`src/rtl/tone_gen_8b_pkg.sv`:
```
// Shared constants for the square-wave tone generator.
package tone_gen_8b_pkg;
  localparam int NOTE_W = 8;
  localparam logic [NOTE_W-1:0] NOTE_REST = 8'h00;
  localparam int PRESCALE_DEFAULT = 250;
endpackage

```
`src/rtl/tone_prescaler.sv`:
```
// Free-running 0..PRESCALE-1 counter; tick marks the last count while running.
module tone_prescaler #(
  parameter int PRESCALE = 250,
  parameter int PS_W     = 16
) (
  input  logic clk,
  input  logic rst,
  input  logic clear,
  input  logic run,
  output logic tick
);
  localparam logic [PS_W-1:0] LAST = PS_W'(PRESCALE - 1);

  logic [PS_W-1:0] cnt;

  assign tick = run && (cnt == LAST);

  always_ff @(posedge clk) begin
    if (!rst)          cnt <= '0;
    else if (clear)    cnt <= '0;
    else if (run)      cnt <= (cnt == LAST) ? '0 : cnt + PS_W'(1);
  end
endmodule

```
`src/rtl/tone_gen_8b.sv`:
```
// Square-wave tone generator: half-period is note*PRESCALE cycles, with a
// one-cycle strobe on the falling edge that closes each full period.
module tone_gen_8b
  import tone_gen_8b_pkg::*;
#(
  parameter int PRESCALE = PRESCALE_DEFAULT,
  parameter int PS_W     = 16
) (
  input  logic              clk,
  input  logic              rst,
  input  logic              en,
  input  logic [NOTE_W-1:0] note,
  output logic              spk,
  output logic              active,
  output logic              cycle_done
);
  logic [NOTE_W-1:0] note_q;
  logic [NOTE_W-1:0] half_cnt;
  logic change, silent, run, tick;

  assign change = (note != note_q);
  assign silent = !en || (note_q == NOTE_REST);
  assign run    = !change && !silent;

  tone_prescaler #(.PRESCALE(PRESCALE), .PS_W(PS_W)) u_presc (
    .clk   (clk),
    .rst   (rst),
    .clear (!run),
    .run   (run),
    .tick  (tick)
  );

  always_ff @(posedge clk) begin
    if (!rst) begin
      note_q     <= NOTE_REST;
      half_cnt   <= '0;
      spk        <= 1'b0;
      active     <= 1'b0;
      cycle_done <= 1'b0;
    end else begin
      note_q <= note;
      if (change) begin
        // Restart at phase 0; a truncated period never reports completion.
        half_cnt   <= '0;
        spk        <= 1'b0;
        active     <= !silent;
        cycle_done <= 1'b0;
      end else if (silent) begin
        half_cnt   <= '0;
        spk        <= 1'b0;
        active     <= 1'b0;
        cycle_done <= 1'b0;
      end else begin
        active     <= 1'b1;
        cycle_done <= 1'b0;
        if (tick) begin
          if (half_cnt == note_q - NOTE_W'(1)) begin
            half_cnt   <= '0;
            spk        <= ~spk;
            cycle_done <= spk;
          end else begin
            half_cnt <= half_cnt + NOTE_W'(1);
          end
        end
      end
    end
  end
endmodule
```
`config.mk`:
```
export PLATFORM = asap7
export DESIGN_NAME = tone_gen_8b
export DESIGN_NICKNAME = d
export VERILOG_FILES = /design/src/rtl/tone_gen_8b_pkg.sv /design/src/rtl/tone_prescaler.sv /design/src/rtl/tone_gen_8b.sv
export SDC_FILE = /design/constraint.sdc
export NUM_CORES = 1
export LEC_CHECK = 0
export ABC_CLOCK_PERIOD_IN_PS = 584
export BUFFER_PORTS_ARGS = -buffer_cell BUFx2_ASAP7_75t_R
export CAP_MARGIN = 5
export CORE_MARGIN = 1
export CORE_UTILIZATION = 45
export CORNER = TC
export DETAILED_ROUTE_END_ITERATION = 10
export PLACE_DENSITY = 0.63
export RECOVER_POWER = 100
export SLEW_MARGIN = 20
export SYNTH_ARGS = -nofsm -noshare
export SYNTH_HDL_FRONTEND = slang
export SYNTH_SLANG_ARGS = --single-unit
```
`constraint.sdc`:
```
# times in ps, capacitances in fF
create_clock -name clk -period 584 [get_ports clk]
set_clock_uncertainty 15 [all_clocks]
set_input_delay 87.6 -clock clk [delete_from_list [all_inputs] [get_ports clk]]
set_output_delay 87.6 -clock clk [all_outputs]
set_load 2 [all_outputs]
```
==> results of run 1 <==
==> cell type report <==
| class | instances | area [sq um] |
|---|---|---|
| Timing Repair Buffer | 13 | 0.948 |
| Multi-Input combinational cell | 135 | 15.0 |
| Inverter | 15 | 0.656 |
| Clock inverter | 1 | 0.0729 |
| Tap cell | 56 | 1.63 |
| Sequential cell | 35 | 10.2 |
| Clock buffer | 7 | 0.685 |
| Fill cell | 310 | 28.3 |
==> kinds of logic after synthesis <==
family,after synthesis,share of synthesized area
AOI/OAI and AO/OA,17,0.0699
buffers and inverters,20,0.0399
DFF,35,0.388
and+or+nand+nor,91,0.337
xor gates and xnor gates,27,0.165
==> cells in the mapped netlist <==
| library cell | count | area, sq um |
|---|---|---|
| BUFx2_ASAP7_75t_R | 3 | 0.219 |
| AND5x1_ASAP7_75t_R | 4 | 0.467 |
| XOR2x2_ASAP7_75t_R | 16 | 2.57 |
| AO21x1_ASAP7_75t_R | 3 | 0.262 |
| XNOR2x2_ASAP7_75t_R | 10 | 1.60 |
| AND3x1_ASAP7_75t_R | 15 | 1.31 |
| AOI21x1_ASAP7_75t_R | 1 | 0.117 |
| NOR2x1_ASAP7_75t_R | 5 | 0.437 |
| OR5x1_ASAP7_75t_R | 1 | 0.117 |
| OAI21x1_ASAP7_75t_R | 6 | 0.700 |
| NOR3x1_ASAP7_75t_R | 3 | 0.481 |
| OA21x2_ASAP7_75t_R | 4 | 0.408 |
| OR3x1_ASAP7_75t_R | 9 | 0.787 |
| OR4x1_ASAP7_75t_R | 6 | 0.612 |
| XNOR2x1_ASAP7_75t_R | 1 | 0.175 |
| OA211x2_ASAP7_75t_R | 3 | 0.350 |
| NAND3x1_ASAP7_75t_R | 4 | 0.642 |
| DFFHQNx1_ASAP7_75t_R | 35 | 10.2 |
| INVx1_ASAP7_75t_R | 15 | 0.656 |
| NAND2x1_ASAP7_75t_R | 8 | 0.700 |
| OR2x2_ASAP7_75t_R | 5 | 0.437 |
| BUFx3_ASAP7_75t_R | 2 | 0.175 |
| AND4x1_ASAP7_75t_R | 10 | 1.02 |
| AND2x2_ASAP7_75t_R | 21 | 1.84 |
==> worst paths after layout <==
check                             from                        end  slack, ps
max               note_q[5]$_SDFF_PN0_   half_cnt[3]$_SDFFE_PP0P_        238
min                                 en          active$_SDFF_PN0_         33
max reg2reg       note_q[5]$_SDFF_PN0_   half_cnt[3]$_SDFFE_PP0P_        238
min reg2reg  u_presc.cnt[5]$_SDFF_PP0_  u_presc.cnt[5]$_SDFF_PP0_         53
==> power breakdown <==
group	total, mW	switching, mW	internal [mW]
Sequential	0.0725	0.00151	0.0709
Combinational	0.0112	0.00417	0.00698
Clock	0.0439	0.0243	0.0197
Total	0.128	0.0299	0.0976
==> metal layers <==
| layer | GRT usage | vias up | wire (um) |
|---|---|---|---|
| M1 | - | 676 | - |
| M2 | 0.125 | 881 | 170 |
| M3 | 0.105 | 63 | 181 |
| M4 | 0.0254 | 10 | 25 |
| M5 | 0.0184 | 0 | 11 |
| M6 | 0 | 0 | 0 |
| M7 | 0 | - | 0 |
==> state kept, by name (all words and copies together) (netlist names) <==
name and count:
u_presc.cnt 16, note_q 8, spk 1, half_cnt 8, cycle_done 1, active 1
==> out/metrics.csv, run 1 <==
metric;value;unit
total inserted antenna cells;0;
ordered list of cells on the worst path;XOR2x2 -> AND4x1 -> AND4x1 -> NAND3x1 -> OA21x2 -> OA211x2;
die height;9.64;um
number of stages on the worst hold path;2;
Num Clock Sinks;35;
timing-limited maximum frequency;2890;MHz
R2R depth;6;
non-filler instance count after layout;262;
final core area utilization;0.508;
minimum clock period after layout;346;ps
max-slew violation total from the final report;0;
gr ovfl total;0;
post-synth cell types;24;
maximum vdd drop;1.08;mV
number of hold violations in the final report;0;
commonest cells after routing, fill and taps aside;35 x DFFHQNx1_ASAP7_75t_R, 21 x AND2x2_ASAP7_75t_R, 18 x BUFx2_ASAP7_75t_R;
global-route usage over all layers;0.0560;
WHS;32.5;ps
instance count on the critical path;6;
combined area of all synthesized cells;26.3;sq um
transition time at the pin with the least slew margin;85.5;ps
synthesis-to-finish area growth;11.2;%
CP startpoint kind;flop;
flip-flop and latch count after synthesis;35;
weighted congestion at the end of routability-driven global placement;0.520;
headroom to the max-slew limit;0.733;
most common cell after layout, fill and taps aside;DFFHQNx1_ASAP7_75t_R;
maximum fanout along the worst path;10;
worst endpoint required time;619;ps
clock transition at the register clock pins on the worst setup and hold paths after CTS;34;ps
worst-case setup slack after placement;214;ps
part of the Yosys area used for sequential elements;0.388;
post-cts hold buffer count;0;
path category of the worst min-delay check;input port to flop;
Layout Cell Area excl Fill;29.2;sq um
count of warnings emitted by yosys;1;
clock latency on the worst-skew pair;53;ps
Vias per Instance;6.22;
floorplan die area;93.0;sq um
port bufs;13;
number of clock buffers inserted by TritonCTS;5;
kind of critical path;flop to flop;
crit-path max cell delay;77;ps
# DRC;0;
total power of the final layout;0.128;mW
syn nets;201;
maximum number of pins on one net before global-route repair;17;
unrepaired setup endpoints after global routing;no;
proportion of layout cells with a drive suffix above 1;0.388;
Post-layout nets;216;
buffer cell driving the clock tree root;BUFx2_ASAP7_75t_R;
starting density of the core;0.457;
setup violators final;0;
CTS tree;done;
Most Frequent Cell on Critical Path;AND4x1_ASAP7_75t_R;
first-pass detailed-route iteration total;3;
Max Buffers Root-to-Sink;2;
Max-cap violations;0;
crit path buf inv count;0;
boundary pin count;14;
routed length per placed instance;1.48;um
level count of the clock H-tree;2;
via count;1630;
overall die width;9.64;um
arrival time at the worst endpoint;381;ps
number of cell rows;28;
final worst-path cycle share;0.592;
gate count of the mapped netlist;190;
critical path endpoint category;flop;
Detail Route Antenna Nets;0;
status;completed;
placed cell area;28.5;sq um
leak pwr;24.9;nW
final WL;389;um
TNS Setup;0;ps
half-perimeter wire length of the detailed placement result;303;um
number of setup buffers added after CTS;0;
placed cell count;254;
cell family with the largest share of critical-path delay;simple AND/OR/NAND/NOR gates;
average footprint of a synthesized cell;0.138;sq um
Iter 0 DRT Violations;38;
cell type of the slowest stage on the worst timing path;DFFHQNx1_ASAP7_75t_R;
Pwr per Cell Area;4360;nW/um^2
final worst setup slack;238;ps
vias in the first global route;1543;
area inside the core boundary;57.6;sq um
count of instances resized after the clock tree is built;0;
first-pass GRT wire length;649;um
No activity file was read; power rests on OpenSTA's default activity.
==> inputs of run 2 (changes only) <==
- ABC_CLOCK_PERIOD_IN_PS: 584 -> 320
- clock period: 584 -> 320 ps (I/O delays scaled with it)
==> out/metrics.csv, run 2 (same netlist as run 1, synthesis figures left out) <==
metric;value;unit;change
Iter 0 DRT Violations;35;;-7.9%
CTS tree;done;;
# DRC;0;;unchanged
wire length on M2;185;um;+8.8%
number of hold violations in the final report;0;;unchanged
overall die width;9.64;um;unchanged
total power of the final layout;0.261;mW;+100%
setup violators final;4;;+4
final worst-path cycle share;1.03;;+0.440
proportion of layout cells with a drive suffix above 1;0.490;;+0.101
arrival time at the worst endpoint;367;ps;-14 ps
placed cell count;276;;+8.7%
level count of the clock H-tree;2;;unchanged
final core area utilization;0.570;;+0.0621
transition time at the pin with the least slew margin;57.4;ps;-28.0 ps
critical path endpoint category;flop;;
Detail Route Antenna Nets;0;;unchanged
number of cell rows;28;;unchanged
non-filler instance count after layout;297;;+13%
R2R depth;6;;unchanged
clock transition at the register clock pins on the worst setup and hold paths after CTS;35;ps;about the same
kind of critical path;flop to flop;;
leak pwr;30.9;nW;+24%
commonest cells after routing, fill and taps aside;35 x DFFHQNx1_ASAP7_75t_R, 28 x BUFx2_ASAP7_75t_R, 24 x BUFx3_ASAP7_75t_R;;
final worst setup slack;-10.4;ps;-249 ps
half-perimeter wire length of the detailed placement result;321;um;+5.8%
timing-limited maximum frequency;3030;MHz;+4.7%
vias in the first global route;1725;;+12%
WHS;6.82;ps;-25.7 ps
fill cell total of the finished layout;303;;-2.3%
CP startpoint kind;flop;;
buffer cell driving the clock tree root;BUFx2_ASAP7_75t_R;;
floorplan die area;93.0;sq um;unchanged
Largest register FFs;16;;unchanged
global-route usage over all layers;0.0640;;+0.00798
worst endpoint required time;356;ps;-263 ps
unrepaired setup endpoints after global routing;yes;;
boundary pin count;14;;unchanged
gr ovfl total;0;;unchanged
die height;9.64;um;unchanged
Post-layout nets;251;;+16%
final WL;426;um;+9.5%
Max Buffers Root-to-Sink;2;;unchanged
total inserted antenna cells;0;;unchanged
path category of the worst min-delay check;input port to flop;;
weighted congestion at the end of routability-driven global placement;0.539;;+3.6%
status;finished with violations;;
Vias per Instance;5.98;;-3.8%
Num Clock Sinks;35;;unchanged
max-slew violation total from the final report;0;;unchanged
area inside the core boundary;57.6;sq um;unchanged
synthesis-to-finish area growth;24.8;%;
maximum number of pins on one net before global-route repair;17;;unchanged
maximum fanout along the worst path;8;;-2
starting density of the core;0.457;;unchanged
total M4 wirelength after detailed routing;25;um;unchanged
Pwr per Cell Area;7960;nW/um^2;+83%
Max-cap violations;0;;unchanged
number of clock buffers inserted by TritonCTS;5;;unchanged
violated checks;negative setup slack;;
headroom to the max-slew limit;0.821;;+0.0876
largest register by flop count;u_presc.cnt;;
number of stages on the worst hold path;3;;+1
leading registers by flop count;u_presc.cnt: 16 flops, half_cnt: 8 flops, note_q: 8 flops;;
port bufs;13;;unchanged
amount of wire on M3 after detailed routing;205;um;+13%
maximum vdd drop;2.24;mV;+110%
most common cell after layout, fill and taps aside;DFFHQNx1_ASAP7_75t_R;;
first-pass detailed-route iteration total;2;;-1
clock latency on the worst-skew pair;54;ps;about the same
minimum clock period after layout;330;ps;-15.4 ps
first-pass GRT wire length;738;um;+14%
routed length per placed instance;1.43;um;-3.4%
via count;1777;;+9.0%
## run 2: cell types whose count changed in the layout (fill, tap and decap cells not counted), sizes merged
cell,delta
BUF,+36
INV,-1
## run 2: worst max-delay path, stage by stage, from the launching register on
cell	delay (ps)
DFFHQNx1_ASAP7_75t_R	74
AND4x2_ASAP7_75t_R	48
AND4x1_ASAP7_75t_R	34
XNOR2x2_ASAP7_75t_R	36
OR4x1_ASAP7_75t_R	42
OA21x2_ASAP7_75t_R	37
OA211x2_ASAP7_75t_R	40
## run 2: layout make-up
class | instances | area (sq um) | area share
Inverter | 15 | 0.656 | 0.0200
Timing Repair Buffer | 48 | 3.92 | 0.120
Tap cell | 56 | 1.63 | 0.0498
Sequential cell | 35 | 10.2 | 0.311
Clock buffer | 8 | 1.04 | 0.0316
Multi-Input combinational cell | 135 | 15.4 | 0.468
## run 2: repair_timing
item	CTS	global route
pin swaps	4	3
setup endpoints to repair	4	9
endpoints found under the hold margin	9	0
setup buffers	3	1
gates resized for setup	4	2
hold buffers	9	0
## run 2: through the flow
stage	area [sq um]	setup WS, ps	setup TNS (ps)
2_1_floorplan	26.3	0.753	0
3_3_place_gp	30.5	-0.757	-0.757
3_5_place_dp	30.5	-5.14	-6.72
4_1_cts	32.5	-10.2	-13.8
5_1_grt	32.8	-17.4	-114
6_report	32.8	-10.4	-20.1
## run 2: worst paths after layout
path,start,slack (ps),endpoint
worst max-delay path,note_q[1]$_SDFF_PN0_,-10,half_cnt[3]$_SDFFE_PP0P_
worst min-delay path,en,7,active$_SDFF_PN0_
worst max register to register,note_q[1]$_SDFF_PN0_,-10,half_cnt[3]$_SDFFE_PP0P_
worst min register to register,u_presc.cnt[5]$_SDFF_PP0_,53,u_presc.cnt[5]$_SDFF_PP0_
## run 2: metal layers
| metal | GRT usage | part of all wire |
|---|---|---|
| M2 | 0.146 | 0.43 |
| M3 | 0.124 | 0.48 |
| M4 | 0.0249 | 0.059 |
| M5 | 0.0170 | 0.021 |
| M6 | 0 | 0 |
| M7 | 0 | 0 |
## run 2: report_power, final
part           internal, mW  switching, mW
registers             0.129        0.00190
clock network        0.0581         0.0458
logic                0.0165        0.00950
==> inputs of run 3 (changes only) <==
- SKIP_LAST_GASP: default -> 1
==> out/metrics.csv, run 3 (same netlist as run 1, synthesis figures left out) <==
metric;value;unit;change
cell family with the largest share of critical-path delay;simple AND/OR/NAND/NOR gates;;
final worst-path cycle share;1.03;;about the same
Num Clock Sinks;35;;unchanged
final worst setup slack;-10.1;ps;+0.306 ps
Iter 0 DRT Violations;34;;-2.9%
Pwr per Cell Area;7960;nW/um^2;about the same
largest register by flop count;u_presc.cnt;;
crit-path max cell delay;74;ps;about the same
clock latency on the worst-skew pair;54;ps;about the same
synthesis-to-finish area growth;25.0;%;
port bufs;13;;unchanged
boundary pin count;14;;unchanged
Detail Route Antenna Nets;0;;unchanged
Worst R2R Setup Slack;-10;ps;about the same
gr ovfl total;0;;unchanged
Max Buffers Root-to-Sink;2;;unchanged
weighted congestion at the end of routability-driven global placement;0.539;;unchanged
transition time at the pin with the least slew margin;57.4;ps;+0.00281 ps
CP startpoint kind;flop;;
via count;1781;;+0.23%
number of clock buffers inserted by TritonCTS;5;;unchanged
setup violators final;5;;+1
Vias per Instance;6.00;;+0.23%
CTS tree;done;;
hold wc startpoint;en;;
half-perimeter wire length of the detailed placement result;321;um;unchanged
worst reg2reg path endpoint;half_cnt[3]$_SDFFE_PP0P_;;
worst endpoint required time;357;ps;about the same
# DRC;0;;unchanged
maximum vdd drop;2.24;mV;about the same
total inserted antenna cells;0;;unchanged
routed length per placed instance;1.43;um;-0.23%
level count of the clock H-tree;2;;unchanged
headroom to the max-slew limit;0.821;;about the same
wire length on M2;185;um;unchanged
R2R depth;6;;unchanged
floorplan die area;93.0;sq um;unchanged
crit path buf inv count;0;;unchanged
critical path endpoint category;flop;;
final WL;425;um;-0.23%
unrepaired setup endpoints after global routing;yes;;
fill cell total of the finished layout;302;;-0.33%
leak pwr;31.0;nW;+0.22%
arrival time at the worst endpoint;367;ps;about the same
number of hold violations in the final report;0;;unchanged
total M4 wirelength after detailed routing;26;um;+4.0%
overall die width;9.64;um;unchanged
first-pass GRT wire length;738;um;unchanged
kind of critical path;flop to flop;;
Max-cap violations;0;;unchanged
global-route usage over all layers;0.0640;;unchanged
violated checks;negative setup slack;;
timing-limited maximum frequency;3030;MHz;about the same
vias in the first global route;1725;;unchanged
TNS Setup;-21.2;ps;-1.12 ps
most common cell after layout, fill and taps aside;DFFHQNx1_ASAP7_75t_R;;
path category of the worst min-delay check;input port to flop;;
Worst Hold End;active$_SDFF_PN0_;;
leading registers by flop count;u_presc.cnt: 16 flops, half_cnt: 8 flops, note_q: 8 flops;;
amount of wire on M3 after detailed routing;203;um;-0.98%
startpoint of the worst-slack reg-to-reg timing path;note_q[1]$_SDFF_PN0_;;
maximum fanout along the worst path;8;;unchanged
starting density of the core;0.457;;unchanged
cell type of the slowest stage on the worst timing path;DFFHQNx1_ASAP7_75t_R;;
minimum clock period after layout;330;ps;-0.306 ps
status;finished with violations;;
placed cell count;276;;unchanged
max-slew violation total from the final report;0;;unchanged
number of cell rows;28;;unchanged
area inside the core boundary;57.6;sq um;unchanged
WHS;6.87;ps;+0.0459 ps
die height;9.64;um;unchanged
worst-case setup slack after placement;-5.14;ps;unchanged
maximum number of pins on one net before global-route repair;17;;unchanged
proportion of layout cells with a drive suffix above 1;0.494;;+0.00415
clock transition at the register clock pins on the worst setup and hold paths after CTS;35;ps;about the same
first-pass detailed-route iteration total;2;;unchanged
Post-layout nets;251;;unchanged
total power of the final layout;0.262;mW;+0.13%
buffer cell driving the clock tree root;BUFx2_ASAP7_75t_R;;
non-filler instance count after layout;297;;unchanged
number of stages on the worst hold path;3;;unchanged
ordered list of cells on the worst path;AND4x2 -> AND4x1 -> XNOR2x2 -> OR4x1 -> OA21x2 -> OA211x2;;
commonest cells after routing, fill and taps aside;35 x DFFHQNx1_ASAP7_75t_R, 28 x BUFx2_ASAP7_75t_R, 24 x BUFx3_ASAP7_75t_R;;
Largest register FFs;16;;unchanged
-- run 3: worst reg2reg max path: stages (launching register included) --
cell                  delay (ps)
DFFHQNx1_ASAP7_75t_R          74
AND4x2_ASAP7_75t_R            48
AND4x1_ASAP7_75t_R            35
XNOR2x2_ASAP7_75t_R           36
OR4x1_ASAP7_75t_R             42
OA21x2_ASAP7_75t_R            37
OA211x2_ASAP7_75t_R           41
-- run 3: worst max-delay path by stage --
| stage | depth (start not counted) | to | startpoint |
|---|---|---|---|
| after detailed placement | 6 | half_cnt[3]$_SDFFE_PP0P_ | note_q[1]$_SDFF_PN0_ |
| after CTS | 6 | half_cnt[3]$_SDFFE_PP0P_ | note_q[0]$_SDFF_PN0_ |
| final | 6 | half_cnt[3]$_SDFFE_PP0P_ | note_q[1]$_SDFF_PN0_ |
| after global placement | 6 | half_cnt[3]$_SDFFE_PP0P_ | note_q[3]$_SDFF_PN0_ |
| after floorplan | 6 | half_cnt[3]$_SDFFE_PP0P_ | note_q[0]$_SDFF_PN0_ |
| after global routing | 6 | half_cnt[3]$_SDFFE_PP0P_ | note_q[0]$_SDFF_PN0_ |
-- run 3: power breakdown --
part           internal [mW]  total [mW]  switching [mW]
Sequential             0.129       0.131         0.00189
Combinational         0.0166      0.0263         0.00976
Clock                 0.0581       0.104          0.0458
Total                  0.204       0.262          0.0575
-- run 3: timing repair --
item,4_1_cts,5_1_grt
cloned,0,0
setup endpoints to repair,4,10
pin swaps,3,3
resized for setup,1,6
hold endpoints to repair,9,0
hold buffers,9,0
setup buffers,3,1
-- run 3: cell type report --
cell class,count,area [sq um],area share
multi-input combinational,135,15.4,0.469
sequential,35,10.2,0.311
timing repair buffer,48,3.92,0.119
tap,56,1.63,0.0497
clock buffer,8,1.04,0.0315
inverter,15,0.656,0.0200
-- run 3: per-stage QoR --
stage           util  cell area (sq um)
3_3_place_gp   0.529               30.5
3_5_place_dp   0.529               30.5
4_1_cts        0.563               32.4
5_1_grt        0.571               32.9
2_1_floorplan      -               26.3
6_report       0.571               32.9
-- run 3: metal layers --
layer  global-route usage  vias to the layer above  share of wire
M7                      0                        -              0
M6                      0                        0              0
M5                 0.0170                        0          0.021
M4                 0.0249                       13          0.061
M3                  0.124                       55           0.48
M2                  0.146                      969           0.44
M1                      -                      744              -
